[config.mk]
export PLATFORM = ihp-sg13g2
export DESIGN_NAME = spi_frame_master
export DESIGN_NICKNAME = d
export VERILOG_FILES = /design/src/rtl/spi_frame_master_pkg.sv /design/src/rtl/spi_frame_master_half_tick.sv /design/src/rtl/spi_frame_master.sv
export SDC_FILE = /design/constraint.sdc
export NUM_CORES = 1
export LEC_CHECK = 0
export ABC_AREA = 1
export BUFFER_PORTS_ARGS = -buffer_cell sg13g2_buf_2
export CORE_UTILIZATION = 50
export DETAILED_ROUTE_END_ITERATION = 10
export PLACE_DENSITY = 0.8
export SETUP_SLACK_MARGIN = 0.05
export SYNTH_ARGS = -nofsm -noshare
export SYNTH_HDL_FRONTEND = slang
export SYNTH_HIERARCHICAL = 1
export SYNTH_SLANG_ARGS = --single-unit
[constraint.sdc]
create_clock -name clk -period 2.2 [get_ports clk]
set_input_delay 0.11 -clock clk [delete_from_list [all_inputs] [get_ports clk]]
set_output_delay 0.11 -clock clk [all_outputs]
set_load 0.05 [all_outputs]
[src/rtl/spi_frame_master_pkg.sv]
// spi_frame_master_pkg
//   Shared definitions for the SPI frame master: FSM state encoding and the
//   byte layout of the servo board frame, so host code and benches index the
//   frame by name instead of by magic number.
package spi_frame_master_pkg;

    typedef enum logic [2:0] {
        ST_IDLE  = 3'd0,
        ST_SETUP = 3'd1,
        ST_LOW   = 3'd2,
        ST_HIGH  = 3'd3,
        ST_HOLD  = 3'd4,
        ST_GAP   = 3'd5
    } state_t;

    // Servo frame, master -> slave direction
    localparam int PWM0_LO = 0;
    localparam int PWM0_HI = 1;
    localparam int PWM1_LO = 2;
    localparam int PWM1_HI = 3;
    localparam int PWM2_LO = 4;
    localparam int PWM2_HI = 5;
    localparam int PWM3_LO = 6;
    localparam int PWM3_HI = 7;
    localparam int DOUT_LO = 8;
    localparam int DOUT_HI = 9;
    localparam int DOUT_HI_ZPOL_BIT  = 7;
    localparam int DOUT_HI_QTEST_BIT = 5;

    // Servo frame, slave -> master direction (quad words are 4 bytes each)
    localparam int QUAD0 = 0;
    localparam int QUAD1 = 4;
    localparam int QUAD2 = 8;
    localparam int QUAD3 = 12;
    localparam int DIN   = 16;
    localparam int QAB   = 17;

    // Chip select is asserted in every state that belongs to a frame.
    function automatic logic ssel_active(state_t s);
        return (s == ST_SETUP) || (s == ST_LOW) || (s == ST_HIGH) || (s == ST_HOLD);
    endfunction

endpackage

[src/rtl/spi_frame_master_half_tick.sv]
// spi_half_tick
//   Down-counter with terminal-count strobe. Loaded with (duration - 1) on
//   entry to a timed phase; last is high on the final cycle of that phase.
//   Used for SCK half-periods and for the SETUP/HOLD/GAP intervals.
// Ports
//   clk       in   system clock
//   reset     in   synchronous active-high reset
//   load      in   load load_val this cycle
//   load_val  in   W  reload value (duration - 1)
//   last      out  count has reached zero
module spi_half_tick #(
    parameter int W = 4
) (
    input  logic         clk,
    input  logic         reset,
    input  logic         load,
    input  logic [W-1:0] load_val,
    output logic         last
);

    logic [W-1:0] cnt;

    always_ff @(posedge clk) begin
        if (reset) begin
            cnt <= '0;
        end else if (load) begin
            cnt <= load_val;
        end else if (cnt != '0) begin
            cnt <= cnt - 1'b1;
        end
    end

    assign last = (cnt == '0);

endmodule

[src/rtl/spi_frame_master.sv]
// spi_frame_master
//   SPI mode-0 master running one fixed-length chip-select frame of NBYTES
//   bytes, MSB first. Bytes to send are pulled from the host through
//   tx_idx/tx_load/tx_byte; captured bytes come back on rx_byte/rx_idx/rx_valid.
//   SCK runs continuously across byte boundaries.
// Optional build macro
//   SPI_MASTER_LOOPBACK_EN : adds input `loopback`; when high, capture samples
//                            MOSI through the MISO synchronizer instead of MISO.
// Ports
//   clk       in      system clock
//   reset     in      synchronous active-high reset
//   start     in      frame request, honoured only in IDLE
//   busy      out     frame in progress (includes the idle gap)
//   done      out     1-cycle pulse as SSEL returns high
//   tx_idx    out  6  index of the next byte to load
//   tx_load   out     tx_byte is sampled this cycle
//   tx_byte   in   8  byte to send
//   rx_byte   out  8  captured byte
//   rx_idx    out  6  index of rx_byte
//   rx_valid  out     rx_byte/rx_idx valid
//   SCK       out     SPI clock, idles low
//   MOSI      out     master out
//   MISO      in      master in, asynchronous, 2-flop synchronized
//   loopback  in      (SPI_MASTER_LOOPBACK_EN only) capture from MOSI
//   SSEL      out     active-low chip select
//
// state | meaning
// IDLE  | SSEL high, waiting for start
// SETUP | SSEL low, SCK low, CS_SETUP cycles before first rising edge
// LOW   | SCK low half-period, MOSI holds current bit
// HIGH  | SCK high half-period, MISO sampled on its last cycle
// HOLD  | SCK low, SSEL still low, CS_HOLD cycles after last falling edge
// GAP   | SSEL high for CS_IDLE cycles before the next frame may start
module spi_frame_master
    import spi_frame_master_pkg::*;
#(
    parameter int NBYTES   = 20,
    parameter int CLK_DIV  = 4,
    parameter int CS_SETUP = 4,
    parameter int CS_HOLD  = 4,
    parameter int CS_IDLE  = 8
) (
    input  logic       clk,
    input  logic       reset,
    input  logic       start,
    output logic       busy,
    output logic       done,
    output logic [5:0] tx_idx,
    output logic       tx_load,
    input  logic [7:0] tx_byte,
    output logic [7:0] rx_byte,
    output logic [5:0] rx_idx,
    output logic       rx_valid,
    output logic       SCK,
    output logic       MOSI,
    input  logic       MISO,
`ifdef SPI_MASTER_LOOPBACK_EN
    input  logic       loopback,
`endif
    output logic       SSEL
);

    localparam int MAX_A   = (CLK_DIV > CS_SETUP) ? CLK_DIV : CS_SETUP;
    localparam int MAX_B   = (CS_HOLD > CS_IDLE) ? CS_HOLD : CS_IDLE;
    localparam int MAX_CNT = (MAX_A > MAX_B) ? MAX_A : MAX_B;
    localparam int CNT_W   = (MAX_CNT < 2) ? 1 : $clog2(MAX_CNT);

    state_t           state;
    state_t           state_next;
    logic             last;
    logic             cnt_load;
    logic [CNT_W-1:0] cnt_load_val;
    logic             tx_load_c;
    logic             more_bytes;
    logic [2:0]       bit_cnt;
    logic [6:0]       tx_sr;
    logic [6:0]       rx_sr;
    logic             cap_in;
    logic             cap_m;
    logic             cap_s;

`ifdef SPI_MASTER_LOOPBACK_EN
    assign cap_in = loopback ? MOSI : MISO;
`else
    assign cap_in = MISO;
`endif

    // tx_idx already points past the byte in flight; with NBYTES = 64 the
    // truncated compare value is 0, which matches the wrapped index.
    assign more_bytes = (tx_idx != 6'(NBYTES));

    always_ff @(posedge clk) begin
        if (reset) begin
            state <= ST_IDLE;
        end else begin
            state <= state_next;
        end
    end

    always_comb begin
        state_next = state;
        tx_load_c  = 1'b0;
        case (state)
            ST_IDLE:  if (start) state_next = ST_SETUP;
            ST_SETUP: if (last) begin
                          state_next = ST_LOW;
                          tx_load_c  = 1'b1;
                      end
            ST_LOW:   if (last) state_next = ST_HIGH;
            ST_HIGH:  if (last) begin
                          if (bit_cnt != 3'd7) begin
                              state_next = ST_LOW;
                          end else if (more_bytes) begin
                              state_next = ST_LOW;
                              tx_load_c  = 1'b1;
                          end else begin
                              state_next = ST_HOLD;
                          end
                      end
            ST_HOLD:  if (last) state_next = ST_GAP;
            ST_GAP:   if (last) state_next = ST_IDLE;
            default:  state_next = ST_IDLE;
        endcase
    end

    assign tx_load  = tx_load_c;
    assign cnt_load = (state_next != state);

    always_comb begin
        cnt_load_val = '0;
        case (state_next)
            ST_SETUP:        cnt_load_val = CNT_W'(CS_SETUP - 1);
            ST_LOW, ST_HIGH: cnt_load_val = CNT_W'(CLK_DIV - 1);
            ST_HOLD:         cnt_load_val = CNT_W'(CS_HOLD - 1);
            ST_GAP:          cnt_load_val = CNT_W'(CS_IDLE - 1);
            default:         cnt_load_val = '0;
        endcase
    end

    spi_half_tick #(.W(CNT_W)) u_tick (
        .clk      (clk),
        .reset    (reset),
        .load     (cnt_load),
        .load_val (cnt_load_val),
        .last     (last)
    );

    always_ff @(posedge clk) begin
        if (reset) begin
            cap_m <= 1'b0;
            cap_s <= 1'b0;
        end else begin
            cap_m <= cap_in;
            cap_s <= cap_m;
        end
    end

    // Pins and status are registered from the next state so they change on
    // the same edge as the state and never glitch.
    always_ff @(posedge clk) begin
        if (reset) begin
            SCK      <= 1'b0;
            MOSI     <= 1'b0;
            SSEL     <= 1'b1;
            busy     <= 1'b0;
            done     <= 1'b0;
            rx_valid <= 1'b0;
            tx_idx   <= '0;
            rx_idx   <= '0;
            rx_byte  <= '0;
            tx_sr    <= '0;
            rx_sr    <= '0;
            bit_cnt  <= '0;
        end else begin
            SCK      <= (state_next == ST_HIGH);
            SSEL     <= !ssel_active(state_next);
            busy     <= (state_next != ST_IDLE);
            done     <= (state == ST_HOLD) && last;
            rx_valid <= 1'b0;

            if ((state == ST_IDLE) && start) begin
                tx_idx  <= '0;
                rx_idx  <= '0;
                bit_cnt <= '0;
            end

            if (tx_load_c) begin
                tx_sr   <= tx_byte[6:0];
                MOSI    <= tx_byte[7];
                tx_idx  <= tx_idx + 6'd1;
                bit_cnt <= '0;
            end

            // Capture on the last HIGH cycle to absorb the slave's SCK
            // synchronizer delay before it updates MISO.
            if ((state == ST_HIGH) && last) begin
                rx_sr <= {rx_sr[5:0], cap_s};
                if (bit_cnt != 3'd7) begin
                    tx_sr   <= {tx_sr[5:0], 1'b0};
                    MOSI    <= tx_sr[6];
                    bit_cnt <= bit_cnt + 3'd1;
                end else begin
                    rx_byte  <= {rx_sr, cap_s};
                    rx_valid <= 1'b1;
                    rx_idx   <= tx_idx - 6'd1;
                end
            end
        end
    end

endmodule

==> flow_summary.yaml, run 1 <==
detailed_routing:
  drc: 0
  vias: 2074
  wl_per_cell_um: 18.1
  drtIter0Drc: 102
  ant_nets: 0
  drt-total-wl_um: 7370
  viasPerCell: 5.10
  first_pass_iters: 4
clock_network:
  cts_setup_buffers: 0
  clockBufferDepth: 2
  cts_tree: "done"
  ctsHoldBuffers: 0
  numCtsBuffers: 9
  cts.sinks: 51
  clk_latency_ns: 0.23
  ctsResizeCount: 0
  htreeDepth: 3
  cts-root-buf: "buf_4"
  cts.reportedPaths.clkPinSlew_ns: 0.05
layout:
  multiInputGateArea_um2: 1730
  fin_area_um2: 5410
  area_growth_pct: 18.8
  drive_above_1_share: 0.160
  n_antenna_cell: 0
  finalNetCount: 416
  layout_common_cells: "dfrbpq_1 (51), tiehi (51), nand2_1 (48)"
  register_area_um2: 2500
  layout.filler_cells: 468
  final_cells: 407
global_routing:
  gr-total-overflow: 0
  grt_max_degree: 9
  grt_pass1_wl_um: 11900
  first_global_vias: 2058
  grt_antenna_before_repair: 0
  grtUsageTotal: 0.0611
critical_path:
  startpoint_type: "flop"
  cp_max_fo: 8
  critPathKind: "flop to output pin"
  crit_start: "u_tick/cnt[0]"
  arrival_ns: 1.81
  critPathRequiredTime_ns: 2.09
  reg2reg_depth: 11
  worstReg2RegStart: "u_tick/cnt[0]"
  cp-endpoint: "tx_load"
  r2r_slack_ns: 0.44
  rr_endpoint: "tx_idx[0]"
  worstSetupEndpointType: "output pin"
floorplanning:
  die_x_um: 130
  core-area_um2: 8620
  die_y_um: 130
  top_level_ports: 39
  initial_core_util: 0.528
  die-area_um2: 17000
  rows: 24
  num_tap_cells: 0
pwr:
  leakage_nw: 219
  ir_drop_mv: 3.01
  powerDensity_nw_per_um2: 410
placement:
  dpl_cell_area_um2: 5250
  port_buffers: 38
  gp_congestion: 0.487
  dp.cells: 393
  dp.final_hpwl_um: 5860
sta:
  finalClockSkew_ns: 0.00438
  finalSetupTns_ns: 0
  worst_pin_slew_ns: 0.363
  drv_fanout: 0
  finalHoldViolCount: 0
  rsz0062_at_grt: "no"
  fin_crit_ns: 1.92
  finalSetupViolCount: 0
  clock.fmax_mhz: 520
  max_slew_margin: 0.855
  fin_crit_sh: 0.875
  maxSlewViolCount: 0
  hold_ws_ns: 0.0326
logic_synthesis:
  yosysSeqAreaShare: 0.548
  avgSynthCellArea_um2: 15.0
  syn_area_um2: 4560
  ys_ff_latch: 51
  synthSimpleGateAreaFrac: 0.245
  syn-instance-count: 304
  netlist-cell-type-count: 21
  synth_compound_gate_area_share: 0.123
  synthMuxAreaShare: 0
  synth-xor-area-share: 0.0127
  ys_warn_count: 4
  synth_comb_area_leader: "simple AND/OR/NAND/NOR gates"
status:
  status: "finished clean"
worst_hold_path:
  hp-class: "primary input to flop"
job:
  cap_violations: 0
-- critical path, stage by stage, from the launching register on --
cell	delay, ns
dfrbpq_1	0.23
nor3_1	0.31
nand2_2	0.15
inv_2	0.05
nand2_2	0.11
nor2_2	0.17
nand2_2	0.11
nand2_2	0.07
buf_1	0.19
buf_2	0.19
-- Yosys cell counts --
cell | instances | area [um2]
dfrbpq_1 | 51 | 2500
nand2_1 | 48 | 348
inv_1 | 38 | 207
nor2_1 | 38 | 276
o21ai_1 | 31 | 281
a21oi_1 | 29 | 263
nand3_1 | 14 | 127
buf_1 | 8 | 58.1
nor2_2 | 8 | 87.1
nand2_2 | 7 | 76.2
nor3_1 | 7 | 63.5
nor2b_1 | 5 | 45.4
nand4_1 | 4 | 43.5
xnor2_1 | 4 | 58.1
inv_2 | 3 | 21.8
nand2b_1 | 3 | 27.2
tiehi | 2 | 14.5
a221oi_1 | 1 | 14.5
and2_1 | 1 | 9.07
buf_8 | 1 | 23.6
nand3b_1 | 1 | 12.7
-- sequential cells by signal, indices dropped and copies added, names as in the netlist, 3 cells and up --
signal / cells
bit_cnt: 3
rx_sr: 7
rx_idx: 6
state: 3
tx_sr: 7
u_tick/cnt: 3
tx_idx: 6
rx_byte: 8
-- layer usage --
| metal | wire length (um) | global-route usage | up-vias |
|---|---|---|---|
| Metal5 | 0 | 0 | - |
| Metal2 | 4010 | 0.161 | 873 |
| Metal4 | 170 | 0 | 0 |
| Metal3 | 3200 | 0.0921 | 34 |
| Metal1 | - | - | 1167 |
-- kinds of logic (layout without fill, tap and decap cells) --
logic type	after synthesis	after routing
and+or+nand+nor	136	136
buffers and inverters	50	104
xor gates and xnor gates	4	4
AOI/OAI and AO/OA	61	61
other	2	51
DFF	51	51
-- cell type report --
class	count	area share
Clock buffer	9	0.0241
Clock inverter	5	0.00503
Inverter	41	0.0422
Multi-Input combinational cell	201	0.320
Sequential cell	51	0.462
Tie cell	51	0.0684
Timing Repair Buffer	49	0.0784
-- worst min-delay path by stage --
stage,start,cells past startpoint,end
floorplan,MISO,1,cap_m
global placement,MISO,2,cap_m
detailed placement,MISO,2,cap_m
CTS,MISO,2,cap_m
global route,MISO,2,cap_m
finish,MISO,2,cap_m
-- stage by stage --
stage	utilization	power [mW]	setup WS [ns]
floorplan	-	1.78	0.774
global placement	0.609	1.87	0.517
detailed placement	0.609	1.89	0.457
CTS	0.628	2.24	0.259
global route	0.628	2.33	0.0803
finish	0.628	2.22	0.276
-- where the power goes --
group	switching, mW	total, mW	internal [mW]
combinational	0.313	0.456	0.143
sequential	0.0399	1.41	1.37
clock	0.192	0.350	0.158
Power figures use the tool's default switching activity.
==> inputs of run 2 (changes only) <==
--- a/config.mk
+++ b/config.mk
@@ -5,10 +5,10 @@
 export SDC_FILE = /design/constraint.sdc
 export NUM_CORES = 1
 export LEC_CHECK = 0
-export ABC_AREA = 1
 export BUFFER_PORTS_ARGS = -buffer_cell sg13g2_buf_2
 export CORE_UTILIZATION = 50
 export DETAILED_ROUTE_END_ITERATION = 10
+export HOLD_SLACK_MARGIN = 0.1
 export PLACE_DENSITY = 0.8
 export SETUP_SLACK_MARGIN = 0.05
 export SYNTH_ARGS = -nofsm -noshare
==> run 2 against run 1 <==
Worst setup slack got worse by 0.013 ns. Via count is 4.8% higher. First-iteration DRC count increased by 2.9%. Clock-buffer cell count unchanged. Area after synthesis is 0.72% higher. Critical path depth increased by 1. Clock power up 3%. Die area increased by 0.52%. Routed wire length up 4.5%. Combinational power shrank 36%. Final area grew 3.7%. Largest cell class unchanged.
==> flow_summary.yaml, run 2 <==
status:
  status: "finished clean"
critical_path:
  critPathKind: "flop to output pin"
  reg2reg_depth: 10
  critPathRequiredTime_ns: 2.09
  startpoint_type: "flop"
  crit_start: "u_tick/cnt[0]"
  cp_max_fo: 8
  worstSetupEndpointType: "output pin"
  arrival_ns: 1.83
  worstReg2RegStart: "u_tick/cnt[0]"
logic_synthesis:
  avgSynthCellArea_um2: 16.3
  syn_area_um2: 4590
  syn-instance-count: 282
  yosysSeqAreaShare: 0.544
  synthFlopType: "dfrbpq_1"
  ys_ff_latch: 51
  synth_most_common_cell: "dfrbpq_1"
  netlist-cell-type-count: 33
  synth_top_area_frac: 0.544
  synth_area_leaders: "dfrbpq_1 (54%), nand2_1 (7.4%), a21oi_1 (6.9%)"
  yosysTopAreaCell: "dfrbpq_1"
  ys_top_cells_by_count: "dfrbpq_1 (51), nand2_1 (47), a21oi_1 (35)"
  ys_warn_count: 4
global_routing:
  grtUsagemetal3: 0.0942
  use_metal4: 0
  grtUsageTotal: 0.0645
  gr-total-overflow: 0
  grt_busiest_layer: "Metal2"
  grt_pass1_wl_um: 12900
  grt_antenna_before_repair: 0
  grt_max_degree: 9
  metal2_usage: 0.174
  first_global_vias: 2210
placement:
  dp.cells: 375
  port_buffers: 38
  gp_congestion: 0.480
  dpl_cell_area_um2: 5290
  pre_cts_slack_ns: 0.504
  dp.final_hpwl_um: 5940
clock_network:
  cts_setup_buffers: 0
  cts.reportedPaths.clkPinSlew_ns: 0.05
  cts_tree: "done"
  htreeDepth: 3
  numCtsBuffers: 9
  clk_latency_ns: 0.23
  cts.sinks: 51
  clockBufferDepth: 2
  cts-root-buf: "buf_4"
sta:
  maxSlewViolCount: 0
  worst_pin_slew_ns: 0.345
  finalSetupViolCount: 0
  finalClockSkew_ns: 0.00570
  hold_ws_ns: 0.188
  fin_ws_ns: 0.262
  finalSetupTns_ns: 0
  finalHoldViolCount: 0
  max_slew_margin: 0.862
  fin_crit_ns: 1.94
  clock.fmax_mhz: 516
  rsz0062_at_grt: "no"
  fin_crit_sh: 0.881
  drv_fanout: 0
detailed_routing:
  ant_nets: 0
  viasPerCell: 5.45
  drt-total-wl_um: 7710
  drc: 0
  vias: 2174
  drtIter0Drc: 105
  first_pass_iters: 4
  wl_per_cell_um: 19.3
layout:
  area_growth_pct: 22.3
  fin_util: 0.648
  layout_common_cells: "dfrbpq_1 (51), tiehi (51), nand2_1 (47)"
  finalNetCount: 408
  reg_top3: "rx_byte x8, rx_sr x7, tx_sr x7"
  largest_register_ffs: 8
  top_register: "rx_byte"
  final_cells: 399
  multiInputGateArea_um2: 1880
  layout.filler_cells: 482
  register_area_um2: 2500
  n_antenna_cell: 0
  drive_above_1_share: 0.135
  fin_area_um2: 5610
floorplanning:
  top_level_ports: 39
  rows: 24
  die-area_um2: 17100
  num_tap_cells: 0
  core-area_um2: 8670
  die_y_um: 131
  die_x_um: 131
  initial_core_util: 0.530
worst_hold_path:
  hold_start: "start"
  hp-class: "primary input to flop"
  min_path_cells: 3
pwr:
  p_total_mw: 2.01
  powerDensity_nw_per_um2: 358
  leakage_nw: 208
  ir_drop_mv: 3.86
job:
  cap_violations: 0
-- run 2: final cells by class --
| cell class | instances | area share |
|---|---|---|
| Clock buffer | 9 | 0.0233 |
| Inverter | 9 | 0.00970 |
| Sequential cell | 51 | 0.445 |
| Clock inverter | 5 | 0.00485 |
| Multi-Input combinational cell | 206 | 0.335 |
| Timing Repair Buffer | 68 | 0.116 |
| Tie cell | 51 | 0.0660 |
-- run 2: path summary, 6_finish.rpt --
check	to	slack, ns
min	bit_cnt[2]	0.19
max reg2reg	tx_sr[0]	0.39
max	tx_load	0.26
min reg2reg	cap_s	0.26
-- run 2: power by group --
| group | internal [mW] | total [mW] | switching [mW] |
|---|---|---|---|
| clock network | 0.158 | 0.361 | 0.203 |
| registers | 1.33 | 1.36 | 0.0307 |
| logic | 0.105 | 0.292 | 0.188 |
-- run 2: cells by family after synthesis --
logic type / after synthesis / synth area share
other cells: 2 / 0.00316
simple gates: 139 / 0.259
xor+xnor: 4 / 0.0127
flops: 51 / 0.544
buf+inv: 23 / 0.0431
mux: 2 / 0.00791
compound gates: 61 / 0.130
-- run 2: worst max-delay path, stage by stage, from the launching register on --
cell and delay (ns):
dfrbpq_1 0.22, nor3_1 0.11, buf_1 0.19, nand2_2 0.10
buf_1 0.16, nor3_2 0.13, a21oi_2 0.14, inv_4 0.05
buf_1 0.14, buf_1 0.18, buf_2 0.18
-- run 2: per-layer routing --
layer | part of all wire | routed length, um
Metal2 | 0.56 | 4290
Metal3 | 0.41 | 3180
Metal4 | 0.030 | 229
Metal5 | 0 | 0
-- run 2: what timing repair did --
item | in CTS | in global routing
hold buffers | 10 | 0
hold endpoints to repair | 10 | 0
gates resized for setup | 0 | 0
setup endpoints to repair | 0 | 0
==> inputs of run 3 (changes only) <==
--- a/config.mk
+++ b/config.mk
@@ -8,7 +8,8 @@
 export BUFFER_PORTS_ARGS = -buffer_cell sg13g2_buf_2
 export CORE_UTILIZATION = 50
 export DETAILED_ROUTE_END_ITERATION = 10
-export HOLD_SLACK_MARGIN = 0.1
+export GPL_TIMING_DRIVEN = 0
+export HOLD_SLACK_MARGIN = 0.06
 export PLACE_DENSITY = 0.8
 export SETUP_SLACK_MARGIN = 0.05
 export SYNTH_ARGS = -nofsm -noshare
==> run 3 against run 2 <==
Critical path depth grew 2. Total power is 1.5% higher. Final area rose by 1.5%. Combinational power up 12%. Non-clock buffer count increased by 8. Worst setup slack improved by 0.080 ns. Routed wire length grew 11%. Highest routed layer unchanged.
==> flow_summary.yaml, run 3 (same netlist as run 2, synthesis figures left out) <==
job:
  cap_violations: 0
layout:
  top_register: "rx_byte"
  layout_common_cells: "dfrbpq_1 (51), tiehi (51), nand2_1 (47)"
  n_antenna_cell: 0
  largest_register_ffs: 8
  fin_area_um2: 5690
  reg_top3: "rx_byte x8, rx_sr x7, tx_sr x7"
  drive_above_1_share: 0.143
  area_growth_pct: 24.1
  finalNetCount: 416
floorplanning:
  rows: 24
  die-area_um2: 17100
  top_level_ports: 39
  core-area_um2: 8670
  die_y_um: 131
  num_tap_cells: 0
  die_x_um: 131
  initial_core_util: 0.530
sta:
  drv_fanout: 0
  finalSetupTns_ns: 0
  finalClockSkew_ns: 0.00546
  finalSetupViolCount: 0
  rsz0062_at_grt: "no"
  max_slew_margin: 0.883
  finalHoldViolCount: 0
  fin_crit_ns: 1.86
  worst_pin_slew_ns: 0.294
  fin_crit_sh: 0.845
  clock.fmax_mhz: 538
  maxSlewViolCount: 0
worst_hold_path:
  hp-class: "primary input to flop"
  min_path_cells: 3
detailed_routing:
  wl_metal3_um: 3490
  wl_per_cell_um: 21.1
  ant_nets: 0
  vias: 2248
  viasPerCell: 5.52
  first_pass_iters: 4
  wl_metal4_um: 342
  drt-total-wl_um: 8590
  wl_metal2_um: 4760
  drc: 0
  drtIter0Drc: 133
clock_network:
  cts-root-buf: "buf_4"
  cts.sinks: 51
  cts.reportedPaths.clkPinSlew_ns: 0.05
  cts_setup_buffers: 0
  htreeDepth: 3
  cts_tree: "done"
  numCtsBuffers: 9
  clockBufferDepth: 2
  clk_latency_ns: 0.23
critical_path:
  worstSetupEndpointType: "flop"
  arrival_ns: 1.95
  reg2reg_depth: 12
  critPathRequiredTime_ns: 2.29
  cp_max_fo: 8
  critPathKind: "flop to flop"
  startpoint_type: "flop"
pwr:
  p_comb_frac: 0.160
  seqPwrFrac: 0.663
  p_int_mw: 1.61
  leakage_nw: 210
  powerDensity_nw_per_um2: 359
  p_sw_frac: 0.212
  p_sw_uw: 433
  clkPwrFrac: 0.177
  ir_drop_mv: 2.65
global_routing:
  grtUsageTotal: 0.0711
  gr-total-overflow: 0
  first_global_vias: 2263
  grt_pass1_wl_um: 13800
  grt_antenna_before_repair: 0
  grt_max_degree: 9
placement:
  dp.final_hpwl_um: 6610
  port_buffers: 38
  dpl_cell_area_um2: 5410
  gp_congestion: 0.483
status:
  status: "finished clean"
## run 3: cell count changes in the layout (fill, tap and decap cells not counted)
cell,change
buf_1,+6
buf_8,+2
dlygate4sd3_1,-2
buf_2,+1
buf_4,+1
## run 3: worst paths after layout
| check | from | to | slack [ns] |
|---|---|---|---|
| min reg2reg | cap_m | cap_s | 0.26 |
| min | tx_byte[3] | tx_sr[3] | 0.09 |
| max | u_tick/cnt[0] | tx_sr[5] | 0.34 |
| max reg2reg | u_tick/cnt[0] | tx_sr[5] | 0.34 |
## run 3: metrics by stage
stage          std cells  power [mW]   util  hold WS, ns  worst slack [ns]
2_1_floorplan        331        1.60      -        0.163             0.868
3_3_place_gp         369        1.66  0.610        0.249             0.738
3_5_place_dp         385        1.69  0.624        0.251             0.364
4_1_cts              405        2.05  0.653       0.0619             0.341
5_1_grt              407        2.13  0.657       0.0684             0.175
6_report             407        2.04  0.657       0.0947             0.342
## run 3: worst max-delay path, stage by stage (launching register included)
cell,delay [ns]
dfrbpq_1,0.22
nor3_1,0.17
buf_8,0.13
nand2_2,0.06
buf_1,0.15
nor3_2,0.12
a21oi_2,0.11
buf_1,0.18
inv_4,0.08
buf_4,0.11
buf_1,0.17
nor3_1,0.09
nor3_1,0.14
## run 3: layer usage
layer	GRT usage	share of wire	vias up
Metal2	0.192	0.55	981
Metal5	0	0	-
Metal4	0.00192	0.040	0
Metal1	-	-	1201
Metal3	0.102	0.41	66
## run 3: layout make-up
cell class              count  area, um2
multi-input cells         206       1880
fillers                   452       2970
inverters                   9       54.4
clock inverters             5       27.2
clock buffers               9        131
repair buffers             62        591
tie cells                  51        370
flip-flops and latches     51       2500
plain buffers              14        143
## run 3: what timing repair did
action | in CTS | in global routing
hold buffers | 6 | 2
resized for setup | 0 | 0
endpoints found under the hold margin | 8 | 2
## run 3: power groups by stage
| stage | Clock [mW] | Combinational [mW] | Sequential [mW] |
|---|---|---|---|
| 2_1_floorplan | 0 | 0.208 | 1.39 |
| 3_3_place_gp | 0 | 0.289 | 1.37 |
| 3_5_place_dp | 0 | 0.315 | 1.37 |
| 4_1_cts | 0.375 | 0.323 | 1.35 |
| 5_1_grt | 0.412 | 0.363 | 1.36 |
| 6_report | 0.361 | 0.327 | 1.35 |
